===== src/rtl/aes_sbox_pkg.sv =====
// aes_pkg: shared types and constants for the AES byte-substitution block.
// Contents:
//   aes_byte_t          8-bit data byte
//   AES_SBOX            forward S-box, 256 entries, indexed by input byte
//   AES_INV_SBOX        inverse S-box, present only when AES_SBOX_INV_EN is defined
//   AES_SBOX_AFFINE_C   affine-transform constant of the forward S-box
// Optional feature macro: AES_SBOX_INV_EN
package aes_pkg;

  typedef logic [7:0] aes_byte_t;

  localparam aes_byte_t AES_SBOX_AFFINE_C = 8'h63;

  // Row r, column c holds SBOX[16*r + c].
  localparam aes_byte_t AES_SBOX [256] = '{
    8'h63, 8'h7c, 8'h77, 8'h7b, 8'hf2, 8'h6b, 8'h6f, 8'hc5, 8'h30, 8'h01, 8'h67, 8'h2b, 8'hfe, 8'hd7, 8'hab, 8'h76,
    8'hca, 8'h82, 8'hc9, 8'h7d, 8'hfa, 8'h59, 8'h47, 8'hf0, 8'had, 8'hd4, 8'ha2, 8'haf, 8'h9c, 8'ha4, 8'h72, 8'hc0,
    8'hb7, 8'hfd, 8'h93, 8'h26, 8'h36, 8'h3f, 8'hf7, 8'hcc, 8'h34, 8'ha5, 8'he5, 8'hf1, 8'h71, 8'hd8, 8'h31, 8'h15,
    8'h04, 8'hc7, 8'h23, 8'hc3, 8'h18, 8'h96, 8'h05, 8'h9a, 8'h07, 8'h12, 8'h80, 8'he2, 8'heb, 8'h27, 8'hb2, 8'h75,
    8'h09, 8'h83, 8'h2c, 8'h1a, 8'h1b, 8'h6e, 8'h5a, 8'ha0, 8'h52, 8'h3b, 8'hd6, 8'hb3, 8'h29, 8'he3, 8'h2f, 8'h84,
    8'h53, 8'hd1, 8'h00, 8'hed, 8'h20, 8'hfc, 8'hb1, 8'h5b, 8'h6a, 8'hcb, 8'hbe, 8'h39, 8'h4a, 8'h4c, 8'h58, 8'hcf,
    8'hd0, 8'hef, 8'haa, 8'hfb, 8'h43, 8'h4d, 8'h33, 8'h85, 8'h45, 8'hf9, 8'h02, 8'h7f, 8'h50, 8'h3c, 8'h9f, 8'ha8,
    8'h51, 8'ha3, 8'h40, 8'h8f, 8'h92, 8'h9d, 8'h38, 8'hf5, 8'hbc, 8'hb6, 8'hda, 8'h21, 8'h10, 8'hff, 8'hf3, 8'hd2,
    8'hcd, 8'h0c, 8'h13, 8'hec, 8'h5f, 8'h97, 8'h44, 8'h17, 8'hc4, 8'ha7, 8'h7e, 8'h3d, 8'h64, 8'h5d, 8'h19, 8'h73,
    8'h60, 8'h81, 8'h4f, 8'hdc, 8'h22, 8'h2a, 8'h90, 8'h88, 8'h46, 8'hee, 8'hb8, 8'h14, 8'hde, 8'h5e, 8'h0b, 8'hdb,
    8'he0, 8'h32, 8'h3a, 8'h0a, 8'h49, 8'h06, 8'h24, 8'h5c, 8'hc2, 8'hd3, 8'hac, 8'h62, 8'h91, 8'h95, 8'he4, 8'h79,
    8'he7, 8'hc8, 8'h37, 8'h6d, 8'h8d, 8'hd5, 8'h4e, 8'ha9, 8'h6c, 8'h56, 8'hf4, 8'hea, 8'h65, 8'h7a, 8'hae, 8'h08,
    8'hba, 8'h78, 8'h25, 8'h2e, 8'h1c, 8'ha6, 8'hb4, 8'hc6, 8'he8, 8'hdd, 8'h74, 8'h1f, 8'h4b, 8'hbd, 8'h8b, 8'h8a,
    8'h70, 8'h3e, 8'hb5, 8'h66, 8'h48, 8'h03, 8'hf6, 8'h0e, 8'h61, 8'h35, 8'h57, 8'hb9, 8'h86, 8'hc1, 8'h1d, 8'h9e,
    8'he1, 8'hf8, 8'h98, 8'h11, 8'h69, 8'hd9, 8'h8e, 8'h94, 8'h9b, 8'h1e, 8'h87, 8'he9, 8'hce, 8'h55, 8'h28, 8'hdf,
    8'h8c, 8'ha1, 8'h89, 8'h0d, 8'hbf, 8'he6, 8'h42, 8'h68, 8'h41, 8'h99, 8'h2d, 8'h0f, 8'hb0, 8'h54, 8'hbb, 8'h16
  };

`ifdef AES_SBOX_INV_EN
  // Kept behind the macro so the forward-only build carries no inverse table.
  localparam aes_byte_t AES_INV_SBOX [256] = '{
    8'h52, 8'h09, 8'h6a, 8'hd5, 8'h30, 8'h36, 8'ha5, 8'h38, 8'hbf, 8'h40, 8'ha3, 8'h9e, 8'h81, 8'hf3, 8'hd7, 8'hfb,
    8'h7c, 8'he3, 8'h39, 8'h82, 8'h9b, 8'h2f, 8'hff, 8'h87, 8'h34, 8'h8e, 8'h43, 8'h44, 8'hc4, 8'hde, 8'he9, 8'hcb,
    8'h54, 8'h7b, 8'h94, 8'h32, 8'ha6, 8'hc2, 8'h23, 8'h3d, 8'hee, 8'h4c, 8'h95, 8'h0b, 8'h42, 8'hfa, 8'hc3, 8'h4e,
    8'h08, 8'h2e, 8'ha1, 8'h66, 8'h28, 8'hd9, 8'h24, 8'hb2, 8'h76, 8'h5b, 8'ha2, 8'h49, 8'h6d, 8'h8b, 8'hd1, 8'h25,
    8'h72, 8'hf8, 8'hf6, 8'h64, 8'h86, 8'h68, 8'h98, 8'h16, 8'hd4, 8'ha4, 8'h5c, 8'hcc, 8'h5d, 8'h65, 8'hb6, 8'h92,
    8'h6c, 8'h70, 8'h48, 8'h50, 8'hfd, 8'hed, 8'hb9, 8'hda, 8'h5e, 8'h15, 8'h46, 8'h57, 8'ha7, 8'h8d, 8'h9d, 8'h84,
    8'h90, 8'hd8, 8'hab, 8'h00, 8'h8c, 8'hbc, 8'hd3, 8'h0a, 8'hf7, 8'he4, 8'h58, 8'h05, 8'hb8, 8'hb3, 8'h45, 8'h06,
    8'hd0, 8'h2c, 8'h1e, 8'h8f, 8'hca, 8'h3f, 8'h0f, 8'h02, 8'hc1, 8'haf, 8'hbd, 8'h03, 8'h01, 8'h13, 8'h8a, 8'h6b,
    8'h3a, 8'h91, 8'h11, 8'h41, 8'h4f, 8'h67, 8'hdc, 8'hea, 8'h97, 8'hf2, 8'hcf, 8'hce, 8'hf0, 8'hb4, 8'he6, 8'h73,
    8'h96, 8'hac, 8'h74, 8'h22, 8'he7, 8'had, 8'h35, 8'h85, 8'he2, 8'hf9, 8'h37, 8'he8, 8'h1c, 8'h75, 8'hdf, 8'h6e,
    8'h47, 8'hf1, 8'h1a, 8'h71, 8'h1d, 8'h29, 8'hc5, 8'h89, 8'h6f, 8'hb7, 8'h62, 8'h0e, 8'haa, 8'h18, 8'hbe, 8'h1b,
    8'hfc, 8'h56, 8'h3e, 8'h4b, 8'hc6, 8'hd2, 8'h79, 8'h20, 8'h9a, 8'hdb, 8'hc0, 8'hfe, 8'h78, 8'hcd, 8'h5a, 8'hf4,
    8'h1f, 8'hdd, 8'ha8, 8'h33, 8'h88, 8'h07, 8'hc7, 8'h31, 8'hb1, 8'h12, 8'h10, 8'h59, 8'h27, 8'h80, 8'hec, 8'h5f,
    8'h60, 8'h51, 8'h7f, 8'ha9, 8'h19, 8'hb5, 8'h4a, 8'h0d, 8'h2d, 8'he5, 8'h7a, 8'h9f, 8'h93, 8'hc9, 8'h9c, 8'hef,
    8'ha0, 8'he0, 8'h3b, 8'h4d, 8'hae, 8'h2a, 8'hf5, 8'hb0, 8'hc8, 8'heb, 8'hbb, 8'h3c, 8'h83, 8'h53, 8'h99, 8'h61,
    8'h17, 8'h2b, 8'h04, 8'h7e, 8'hba, 8'h77, 8'hd6, 8'h26, 8'he1, 8'h69, 8'h14, 8'h63, 8'h55, 8'h21, 8'h0c, 8'h7d
  };
`endif

endpackage


===== src/rtl/aes_sbox_if.sv =====
// aes_sbox_if: byte-substitution request/result bundle.
// Signals:
//   in_valid  request carries a byte this cycle
//   b         input byte
//   inv       1 = inverse S-box (only when AES_SBOX_INV_EN is defined)
//   out_valid result register holds a value from a valid request
//   b_        registered substituted byte
// Modports: master drives requests, slave is the S-box.
interface aes_sbox_if;
  import aes_pkg::*;

  logic      in_valid;
  aes_byte_t b;
`ifdef AES_SBOX_INV_EN
  logic      inv;
`endif
  logic      out_valid;
  aes_byte_t b_;

`ifdef AES_SBOX_INV_EN
  modport master (output in_valid, output b, output inv, input out_valid, input b_);
  modport slave  (input in_valid, input b, input inv, output out_valid, output b_);
`else
  modport master (output in_valid, output b, input out_valid, input b_);
  modport slave  (input in_valid, input b, output out_valid, output b_);
`endif

endinterface


===== src/rtl/aes_sbox.sv =====
// aes_sbox: registered AES SubBytes substitution, one byte per cycle,
// one-cycle latency, no backpressure.
// Ports:
//   clk  system clock, rising edge
//   rst  synchronous active-high reset
//   bus  aes_sbox_if.slave (in_valid, b, [inv], out_valid, b_)
// Parameter RESET_VAL: value of b_ after reset.
// Optional feature macro: AES_SBOX_INV_EN adds the inv select for the inverse S-box.
module aes_sbox
  import aes_pkg::*;
#(
  parameter aes_byte_t RESET_VAL = 8'h00
) (
  input  logic        clk,
  input  logic        rst,
  aes_sbox_if.slave   bus
);

  aes_byte_t sub_d;
  aes_byte_t b_q;
  logic      valid_q;

  // Pure table lookup straight into the register D input.
  always_comb begin
`ifdef AES_SBOX_INV_EN
    sub_d = bus.inv ? AES_INV_SBOX[bus.b] : AES_SBOX[bus.b];
`else
    sub_d = AES_SBOX[bus.b];
`endif
  end

  always_ff @(posedge clk) begin
    if (rst) begin
      valid_q <= 1'b0;
      b_q     <= RESET_VAL;
    end else begin
      valid_q <= bus.in_valid;
      if (bus.in_valid) begin
        b_q <= sub_d;
      end
    end
  end

  assign bus.out_valid = valid_q;
  assign bus.b_        = b_q;

endmodule


===== src/flat_wrapper.sv =====
// flat-port wrapper written by rule: the top's interface ports become plain ports
module aes_sbox_flat import aes_pkg::*;
#(
  parameter aes_byte_t RESET_VAL = 8'h00
)
  (clk, rst, bus_in_valid, bus_b, bus_out_valid, bus_b_);
  aes_sbox_if bus_i ();
  input  logic clk;
  input  logic rst;
  input wire logic [$bits(bus_i.in_valid)-1:0] bus_in_valid;
  input wire logic [$bits(bus_i.b)-1:0] bus_b;
  output wire logic [$bits(bus_i.out_valid)-1:0] bus_out_valid;
  output wire logic [$bits(bus_i.b_)-1:0] bus_b_;
  assign bus_i.in_valid = bus_in_valid;
  assign bus_i.b = bus_b;
  assign bus_out_valid = bus_i.out_valid;
  assign bus_b_ = bus_i.b_;
  aes_sbox #(.RESET_VAL(RESET_VAL)) u_core (.clk(clk), .rst(rst), .bus(bus_i));
endmodule

===== config.mk =====
export PLATFORM = asap7
export DESIGN_NAME = aes_sbox_flat
export DESIGN_NICKNAME = d
export VERILOG_FILES = /design/src/rtl/aes_sbox_pkg.sv /design/src/rtl/aes_sbox_if.sv /design/src/rtl/aes_sbox.sv /design/src/flat_wrapper.sv
export SDC_FILE = /design/constraint.sdc
export NUM_CORES = 1
export LEC_CHECK = 0
export ABC_AREA = 1
export BUFFER_PORTS_ARGS = -buffer_cell BUFx4_ASAP7_75t_R
export CAP_MARGIN = 20
export CORE_MARGIN = 1.2
export CORE_UTILIZATION = 50
export CORNER = TC
export CTS_CLUSTER_SIZE = 8
export DETAILED_ROUTE_END_ITERATION = 10
export GPL_TIMING_DRIVEN = 0
export PLACE_DENSITY = 0.69
export SYNTH_ARGS = -nofsm -noshare
export SYNTH_HDL_FRONTEND = slang
export SYNTH_SLANG_ARGS = --single-unit

===== constraint.sdc =====
# times in ps, capacitances in fF
create_clock -name clk -period 260 [get_ports clk]
set_input_delay 13 -clock clk [delete_from_list [all_inputs] [get_ports clk]]
set_output_delay 13 -clock clk [all_outputs]
set_load 10 [all_outputs]

==> impl_metrics.env, run 1 <==
export IMPL_outcome="finished, final reports clean"
export IMPL_cts_path_max_buffers=2
export IMPL_cts_setup_buffers=0
export IMPL_finalNonFillerCells=689
export IMPL_yosysMostFrequentCell="AOI21x1"
export IMPL_cts_hold_buf=2
export IMPL_cts_htree_levels=1
export IMPL_dr_first_iter_drc_count=169
export IMPL_wl_per_cell_um=3.03
export IMPL_leakage_nw=44.8
export IMPL_core_um2=114
export IMPL_grt_pass1_wl_um=3090
export IMPL_die_y_um=13.3
export IMPL_clkSinkCount=9
export IMPL_clock_skew_final_ps=0
export IMPL_numPlacedInstances=683
export IMPL_crit_type="in -> reg"
export IMPL_diodes=0
export IMPL_ys_seq_elements=9
export IMPL_cts_inserted_buffers=3
export IMPL_layout_min_cycle_time_ps=249
export IMPL_wl_um=2090
export IMPL_yosys_top_cells_count="AOI21x1, NAND2x1, AO21x1"
export IMPL_finalNetCount=623
export IMPL_cts_tree="done"
export IMPL_hold_path_endpoint="u_core.bus.b_[3]"
export IMPL_r2r_slack_ps=157
export IMPL_dpl_hpwl_um=1610
export IMPL_dieArea_um2=178
export IMPL_gp_congestion=0.732
export IMPL_rows=39
export IMPL_switching_share=0.559
export IMPL_worstPathRequired_ps=294
export IMPL_synthCells=591
export IMPL_p_int_w=0.000171
export IMPL_port_buffers=14
export IMPL_drv_slew=0
export IMPL_crit_path_max_fanout=7
export IMPL_fin_crit_sh=0.957
export IMPL_r2r_cells=2
export IMPL_syn_nets=602
export IMPL_first_pass_iters=4
export IMPL_rsz0062_at_grt="false"
export IMPL_r2r_end="u_core.bus.b_[6]"
export IMPL_ys_flop_type="DFFHQNx1"
export IMPL_seq_area_frac_synth=0.0439
export IMPL_cts_clk_slew_worst_paths_ps=13
export IMPL_viasPerCell=8.41
export IMPL_remaining_drc_errors=0
export IMPL_synth_area_per_cell_um2=0.101
export IMPL_whs_ps=5.69
export IMPL_arrival_ps=283
export IMPL_area_growth_synth_to_final_pct=7.08
export IMPL_power_switching_w=0.000217
export IMPL_start_util=0.523
export IMPL_die_width_um=13.3
export IMPL_grt_pass1_vias=5223
export IMPL_cts_root_buf="BUFx4"
export IMPL_pwr_share_seq=0.120
export IMPL_grt_usage=0.140
export IMPL_synthDistinctLibCells=31
export IMPL_synth_area_leaders="AOI21x1, NAND2x1, OAI21x1"
export IMPL_crit_path_end_kind="flip-flop"
export IMPL_p_clk_frac=0.097
export IMPL_tightest_slew_ps=135
export IMPL_final_hold_violation_count=0
export IMPL_power_density_nw_per_um2=6070
export IMPL_synth_warnings=1
export IMPL_grt_ovfl_total=0
export IMPL_min_from="rst"
export IMPL_ios=20
export IMPL_drv_cap=0
export IMPL_p_comb_frac=0.782
export IMPL_hp_class="in -> reg"
export IMPL_vdd_drop_max_mv=4.58
export IMPL_timing_fmax_mhz=4020
export IMPL_cts_resized=0
export IMPL_min_path_cells=3
export IMPL_vias=5795
export IMPL_grt_max_degree=11
export IMPL_syn_area_um2=59.7
export IMPL_synth_top_area_frac=0.238
export IMPL_yosys_area_top_type="AOI21x1"
export IMPL_setup_tns_final_ps=0
export IMPL_async_flop_share=0
export IMPL_drtAntennaViolNets=0
export IMPL_r2r_start="u_core.bus.b_[6]"
export IMPL_setup_viol_count_final=0
export IMPL_clk_latency_ps=46
export IMPL_start_kind="primary input"
export IMPL_drive_above_1_share=0.209
export IMPL_slew_headroom=0.579
-- how the worst max path moves through the flow --
stage,startpoint,end,slack (ps),cells past startpoint
6_report,bus_b[1],u_core.bus.b_[1],11,11
5_1_grt,bus_b[0],u_core.bus.b_[3],11,12
4_1_cts,bus_b[1],u_core.bus.b_[0],23,10
3_5_place_dp,bus_b[1],u_core.bus.b_[0],-32,10
3_3_place_gp,bus_b[1],u_core.bus.b_[0],-30,10
2_1_floorplan,bus_b[4],u_core.bus.b_[3],34,10
-- through the flow --
step	instance area [um^2]	setup WS, ps	total power [W]	util
CTS	63.9	23.0	0.000382	0.560
detailed placement	63.4	-31.6	0.000344	0.555
finish	63.9	11.2	0.000388	0.560
global placement	63.4	-30.1	0.000343	0.555
floorplan	59.7	34.2	0.000296	-
global route	63.9	11.1	0.000398	0.560
-- power by group through the flow --
stage / Sequential [W] / Combinational (W) / Clock [W]
floorplan: 0.0000477 / 0.000248 / 0
global placement: 0.0000478 / 0.000295 / 0
detailed placement: 0.0000479 / 0.000296 / 0
CTS: 0.0000467 / 0.000297 / 0.0000385
global route: 0.0000468 / 0.000310 / 0.0000405
finish: 0.0000467 / 0.000304 / 0.0000378
-- logic make-up after synthesis --
logic type / share of synthesized area
AOI/OAI and AO/OA: 0.497
and+or+nand+nor: 0.340
buffers and inverters: 0.111
DFF: 0.0439
xor gates and xnor gates: 0.00806
-- worst max-delay path, cell delays in order --
cell	delay (ps)
BUFx4	29
NAND2x1	47
NOR2x1	38
INVx1	43
NAND2x1	19
AND2x2	25
AOI21x1	13
NAND2x1	13
AOI21x1	14
AOI21x1	13
AOI21x1	12
-- flip-flops by register name, indices dropped and copies added, names as in the netlist --
name,flops
u_core.bus.out_valid,1
u_core.bus.b_,8
-- final cells by class --
type | count | area (um^2)
Clock buffer | 4 | 0.379
Fill cell | 667 | 50.3
Inverter | 47 | 2.23
Tap cell | 78 | 2.27
Buffer | 44 | 4.40
Multi-Input combinational cell | 491 | 50.5
Sequential cell | 9 | 2.62
Timing Repair Buffer | 16 | 1.57
-- per-layer routing --
metal / GRT usage / routed length [um] / vias up
M1: - / - / 2026
M2: 0.299 / 608 / 2917
M3: 0.275 / 951 / 722
M4: 0.0761 / 430 / 117
M5: 0.0347 / 94 / 13
M6: 0 / 7 / 0
M7: 0 / 0 / -
-- cell usage in the layout (no fill, tap or decap), drive strengths merged --
cell type and n:
NOR3 1, NAND3 5, AND3 19, OR3 2, AO21 66, AOI211 3
AOI22 1, AOI221 2, XOR2 2, OR2 1, AND2 17, NOR2 61
BUF 64, INV 47, OAI21 56, DFFHQN 9, NAND2 112, AOI21 122
XNOR2 1, OA21 20
Note: power is estimated with default switching activity, not from simulation.
==> inputs of run 2 (changes only) <==
--- a/config.mk
+++ b/config.mk
@@ -14,7 +14,7 @@
 export CTS_CLUSTER_SIZE = 8
 export DETAILED_ROUTE_END_ITERATION = 10
 export GPL_TIMING_DRIVEN = 0
-export PLACE_DENSITY = 0.69
+export PLACE_DENSITY_LB_ADDON = 0.05
 export SYNTH_ARGS = -nofsm -noshare
 export SYNTH_HDL_FRONTEND = slang
 export SYNTH_SLANG_ARGS = --single-unit
==> impl_metrics.env, run 2 (synthesized netlist as in run 1, its figures left out) <==
export IMPL_cp_common_cell="AOI21x1"
export IMPL_dpl_hpwl_um=1660
export IMPL_wl_um=2130
export IMPL_place_area_um2=63.4
export IMPL_drv_cap=0
export IMPL_setup_tns_final_ps=0
export IMPL_start_kind="primary input"
export IMPL_ios=20
export IMPL_crit_path_max_fanout=10
export IMPL_critical_path_buf_inv_count=3
export IMPL_power_density_nw_per_um2=6080
export IMPL_finalNonFillerCells=689
export IMPL_rsz0062_at_grt="false"
export IMPL_numPlacedInstances=683
export IMPL_whs_ps=5.87
export IMPL_cts_resized=0
export IMPL_worstPathRequired_ps=301
export IMPL_cp_slowest_cell="INVx1"
export IMPL_core_um2=114
export IMPL_cp_cell_sequence="BUFx4, BUFx12f, AOI21x1, INVx1, AOI21x1, AOI21x1, NAND2x1, NAND2x1, NAND2x1, AOI21x1, NAND2x1, AOI21x1"
export IMPL_critPathTopFamily="buffers and inverters"
export IMPL_wl_m2_um=629
export IMPL_slowest_delay_ps=49
export IMPL_fin_area_um2=63.9
export IMPL_fin_crit_sh=0.922
export IMPL_cts_htree_levels=1
export IMPL_vdd_drop_max_mv=4.49
export IMPL_cts_inserted_buffers=3
export IMPL_cts_setup_buffers=0
export IMPL_dr_first_iter_drc_count=158
export IMPL_drv_slew=0
export IMPL_viasPerCell=8.38
export IMPL_final_hold_violation_count=0
export IMPL_start_util=0.523
export IMPL_grt_usage=0.143
export IMPL_layout_min_cycle_time_ps=240
export IMPL_diodes=0
export IMPL_wl_per_cell_um=3.09
export IMPL_switching_share=0.559
export IMPL_die_width_um=13.3
export IMPL_die_y_um=13.3
export IMPL_grt_max_degree=11
export IMPL_finalNetCount=623
export IMPL_fill_cells=691
export IMPL_dieArea_um2=178
export IMPL_cts_tree="done"
export IMPL_cts_hold_buf=2
export IMPL_cts_root_buf="BUFx4"
export IMPL_port_buffers=14
export IMPL_p_clk_frac=0.100
export IMPL_first_pass_iters=4
export IMPL_hp_class="in -> reg"
export IMPL_gp_congestion=0.695
export IMPL_route_m4_wl_um=391
export IMPL_wl_m3_um=1010
export IMPL_clkSinkCount=9
export IMPL_grt_pass1_wl_um=3100
export IMPL_vias=5775
export IMPL_largest_reg_flops=8
export IMPL_crit_type="in -> reg"
export IMPL_p_int_w=0.000171
export IMPL_drive_above_1_share=0.209
export IMPL_final_cell_mix="AOI21x1, NAND2x1, AO21x1, OAI21x1, NOR2x1"
export IMPL_timing_fmax_mhz=4170
export IMPL_slew_headroom=0.594
export IMPL_arrival_ps=281
export IMPL_cts_path_max_buffers=2
export IMPL_crit_path_end_kind="flip-flop"
export IMPL_tightest_slew_ps=130
export IMPL_seqCellArea_um2=2.62
export IMPL_p_comb_frac=0.780
export IMPL_cts_clk_slew_worst_paths_ps=14
export IMPL_grt_ovfl_total=0
export IMPL_grt_pass1_vias=5056
export IMPL_rows=39
export IMPL_area_growth_synth_to_final_pct=7.08
export IMPL_setup_viol_count_final=0
export IMPL_layout_commonest_cell="AOI21x1"
export IMPL_pwr_share_seq=0.120
export IMPL_drtAntennaViolNets=0
export IMPL_clk_latency_ps=46
export IMPL_clock_skew_final_ps=0
export IMPL_outcome="finished, final reports clean"
export IMPL_multi_input_area_um2=50.5
export IMPL_remaining_drc_errors=0
export IMPL_power_switching_w=0.000217
export IMPL_leakage_nw=44.8
==> run 2: final timing paths <==
path	from	to	slack, ps	depth (start not counted)
worst max-delay path	bus_b[1]	u_core.bus.b_[3]	20	12
worst min register to register	u_core.bus.b_[3]	u_core.bus.b_[3]	66	3
worst min-delay path	rst	u_core.bus.b_[3]	6	3
worst max register to register	u_core.bus.b_[2]	u_core.bus.b_[2]	153	2
==> run 2: power by group through the flow <==
stage	clock network, W	logic, W	registers [W]
6_report	0.0000388	0.000303	0.0000467
5_1_grt	0.0000409	0.000311	0.0000468
4_1_cts	0.0000396	0.000297	0.0000467
3_5_place_dp	0	0.000297	0.0000479
3_3_place_gp	0	0.000297	0.0000478
2_1_floorplan	0	0.000248	0.0000477
==> run 2: area by class of cell <==
type,instances,area share
Buffer,44,0.0689
Multi-Input combinational cell,491,0.789
Tap cell,78,0.0356
Timing Repair Buffer,16,0.0246
Clock buffer,4,0.00593
Inverter,47,0.0349
Sequential cell,9,0.0410
==> run 2: stage by stage <==
step | setup slack [ps] | util | power (W)
4_1_cts | 26.9 | 0.560 | 0.000384
3_3_place_gp | -25.5 | 0.555 | 0.000345
6_report | 20.2 | 0.560 | 0.000389
2_1_floorplan | 34.2 | - | 0.000296
5_1_grt | 15.6 | 0.560 | 0.000398
3_5_place_dp | -26.7 | 0.555 | 0.000345
==> run 2: routing by layer <==
| layer | share of wire | GRT usage | vias up |
|---|---|---|---|
| M7 | 0 | 0 | - |
| M6 | 0.0033 | 0 | 0 |
| M5 | 0.044 | 0.0358 | 10 |
| M4 | 0.18 | 0.0592 | 109 |
| M3 | 0.47 | 0.289 | 612 |
| M2 | 0.30 | 0.309 | 3018 |
| M1 | - | - | 2026 |
==> run 2: worst min-delay path: cells and delay by family <==
kind | cells | cell delay (ps)
AO/OA/AOI/OAI | 1 | 11
buffers and inverters | 2 | 40
==> inputs of run 3 (changes only) <==
--- a/config.mk
+++ b/config.mk
@@ -6,13 +6,13 @@
 export NUM_CORES = 1
 export LEC_CHECK = 0
 export ABC_AREA = 1
-export BUFFER_PORTS_ARGS = -buffer_cell BUFx4_ASAP7_75t_R
 export CAP_MARGIN = 20
 export CORE_MARGIN = 1.2
 export CORE_UTILIZATION = 50
 export CORNER = TC
 export CTS_CLUSTER_SIZE = 8
 export DETAILED_ROUTE_END_ITERATION = 10
+export DONT_BUFFER_PORTS = 1
 export GPL_TIMING_DRIVEN = 0
 export PLACE_DENSITY_LB_ADDON = 0.05
 export SYNTH_ARGS = -nofsm -noshare
==> impl_metrics.env, run 3 (synthesized netlist as in run 1, its figures left out) <==
export IMPL_layout_min_cycle_time_ps=215
export IMPL_final_cell_mix="AOI21x1, NAND2x1, AO21x1, OAI21x1, NOR2x1"
export IMPL_drive_above_1_share=0.191
export IMPL_finalNetCount=609
export IMPL_fin_crit_sh=0.826
export IMPL_die_y_um=13.3
export IMPL_worstPathRequired_ps=294
export IMPL_fill_cells=667
export IMPL_start_kind="primary input"
export IMPL_clkSinkCount=9
export IMPL_drv_slew=0
export IMPL_viasPerCell=8.62
export IMPL_largest_reg_flops=8
export IMPL_arrival_ps=249
export IMPL_cts_root_buf="BUFx4"
export IMPL_clock_skew_final_ps=0
export IMPL_cts_path_max_buffers=2
export IMPL_route_m4_wl_um=408
export IMPL_remaining_drc_errors=0
export IMPL_dr_first_iter_drc_count=132
export IMPL_grt_usage=0.141
export IMPL_first_pass_iters=4
export IMPL_wl_per_cell_um=3.16
export IMPL_start_util=0.523
export IMPL_whs_ps=5.46
export IMPL_cts_clk_slew_worst_paths_ps=14
export IMPL_grt_pass1_wl_um=3060
export IMPL_slowest_delay_ps=41
export IMPL_critical_path_buf_inv_count=4
export IMPL_finalNonFillerCells=675
export IMPL_power_density_nw_per_um2=6080
export IMPL_cp_cell_sequence="BUFx2, INVx2, BUFx3, BUFx3, OAI21x1, NAND2x1, AOI21x1, NAND2x1, NAND2x1, AOI21x1"
export IMPL_area_growth_synth_to_final_pct=4.69
export IMPL_critPathTopFamily="buffers and inverters"
export IMPL_layout_commonest_cell="AOI21x1"
export IMPL_wl_m2_um=621
export IMPL_die_width_um=13.3
export IMPL_rsz0062_at_grt="false"
export IMPL_outcome="finished, final reports clean"
export IMPL_gp_congestion=0.722
export IMPL_cp_common_cell="NAND2x1"
export IMPL_post_route_util=0.547
export IMPL_vdd_drop_max_mv=4.04
export IMPL_seqCellArea_um2=2.62
export IMPL_multi_input_area_um2=50.5
export IMPL_crit_path_max_fanout=10
export IMPL_vias=5816
export IMPL_cp_slowest_cell="BUFx3"
export IMPL_port_buffers=0
export IMPL_tightest_slew_ps=132
export IMPL_drtAntennaViolNets=0
export IMPL_core_um2=114
export IMPL_final_hold_violation_count=0
export IMPL_place_area_um2=62.0
export IMPL_wl_m3_um=995
export IMPL_grt_pass1_vias=4983
export IMPL_crit_type="in -> reg"
export IMPL_cts_inserted_buffers=3
export IMPL_crit_path_end_kind="flip-flop"
export IMPL_rows=39
export IMPL_dieArea_um2=178
export IMPL_drv_cap=0
export IMPL_slew_headroom=0.586
export IMPL_fin_area_um2=62.5
export IMPL_dpl_hpwl_um=1640
export IMPL_clk_latency_ps=46
export IMPL_numPlacedInstances=669
export IMPL_cts_htree_levels=1
export IMPL_wl_um=2140
export IMPL_grt_ovfl_total=0
export IMPL_hp_class="in -> reg"
export IMPL_setup_viol_count_final=0
export IMPL_cts_setup_buffers=0
export IMPL_leakage_nw=42.9
export IMPL_ios=20
export IMPL_grt_max_degree=11
export IMPL_cts_tree="done"
export IMPL_diodes=0
export IMPL_timing_fmax_mhz=4660
==> run 3: report_power, final <==
| group | switching, W | total (W) | internal (W) | leakage (nW) |
|---|---|---|---|---|
| clock network | 0.0000136 | 0.0000379 | 0.0000244 | 0.426 |
| logic | 0.000200 | 0.000295 | 0.0000953 | 40.4 |
| registers | 0.00000159 | 0.0000467 | 0.0000451 | 2.04 |
| total | 0.000215 | 0.000380 | 0.000165 | 42.9 |
==> run 3: timing repair <==
item | CTS | global route
gates resized for setup | 0 | 0
hold endpoints to repair | 3 | 0
hold buffers | 2 | 0
==> run 3: worst reg2reg max path: cells and delay by family, from the launching register on <==
kind,cells,stage delay [ps]
flip-flops,1,48
buffers and inverters,1,52
AO/OA/AOI/OAI,1,14
AND/OR/NAND/NOR,1,21
==> run 3: area by class of cell <==
cell class                 instances  area share
multi-input combinational        491       0.807
buffer                            44      0.0704
sequential                         9      0.0420
tap                               78      0.0364
inverter                          47      0.0357
clock buffer                       4     0.00606
timing repair buffer               2     0.00233
==> run 3: metrics by stage <==
step	power, W	setup slack, ps	TNS [ps]
6_report	0.000380	45.2	0
3_5_place_dp	0.000335	-4.78	-5.15
5_1_grt	0.000388	42.4	0
4_1_cts	0.000374	51.0	0
3_3_place_gp	0.000337	-4.78	-4.78
2_1_floorplan	0.000296	34.2	0
==> run 3: path summary, 6_finish.rpt <==
kind	slack, ps	startpoint	to	cells past startpoint
max	45	bus_b[4]	u_core.bus.b_[3]	10
min	5	rst	u_core.bus.b_[3]	3
max reg2reg	114	u_core.bus.b_[3]	u_core.bus.b_[3]	3
min reg2reg	67	u_core.bus.b_[5]	u_core.bus.b_[5]	2
==> run 3: routing by layer <==
layer | track usage | vias to the layer above | share of wire
M1 | - | 1998 | -
M7 | 0 | - | 0
M3 | 0.287 | 724 | 0.47
M6 | 0 | 0 | 0.0014
M4 | 0.0601 | 118 | 0.19
M5 | 0.0383 | 6 | 0.050
M2 | 0.301 | 2970 | 0.29
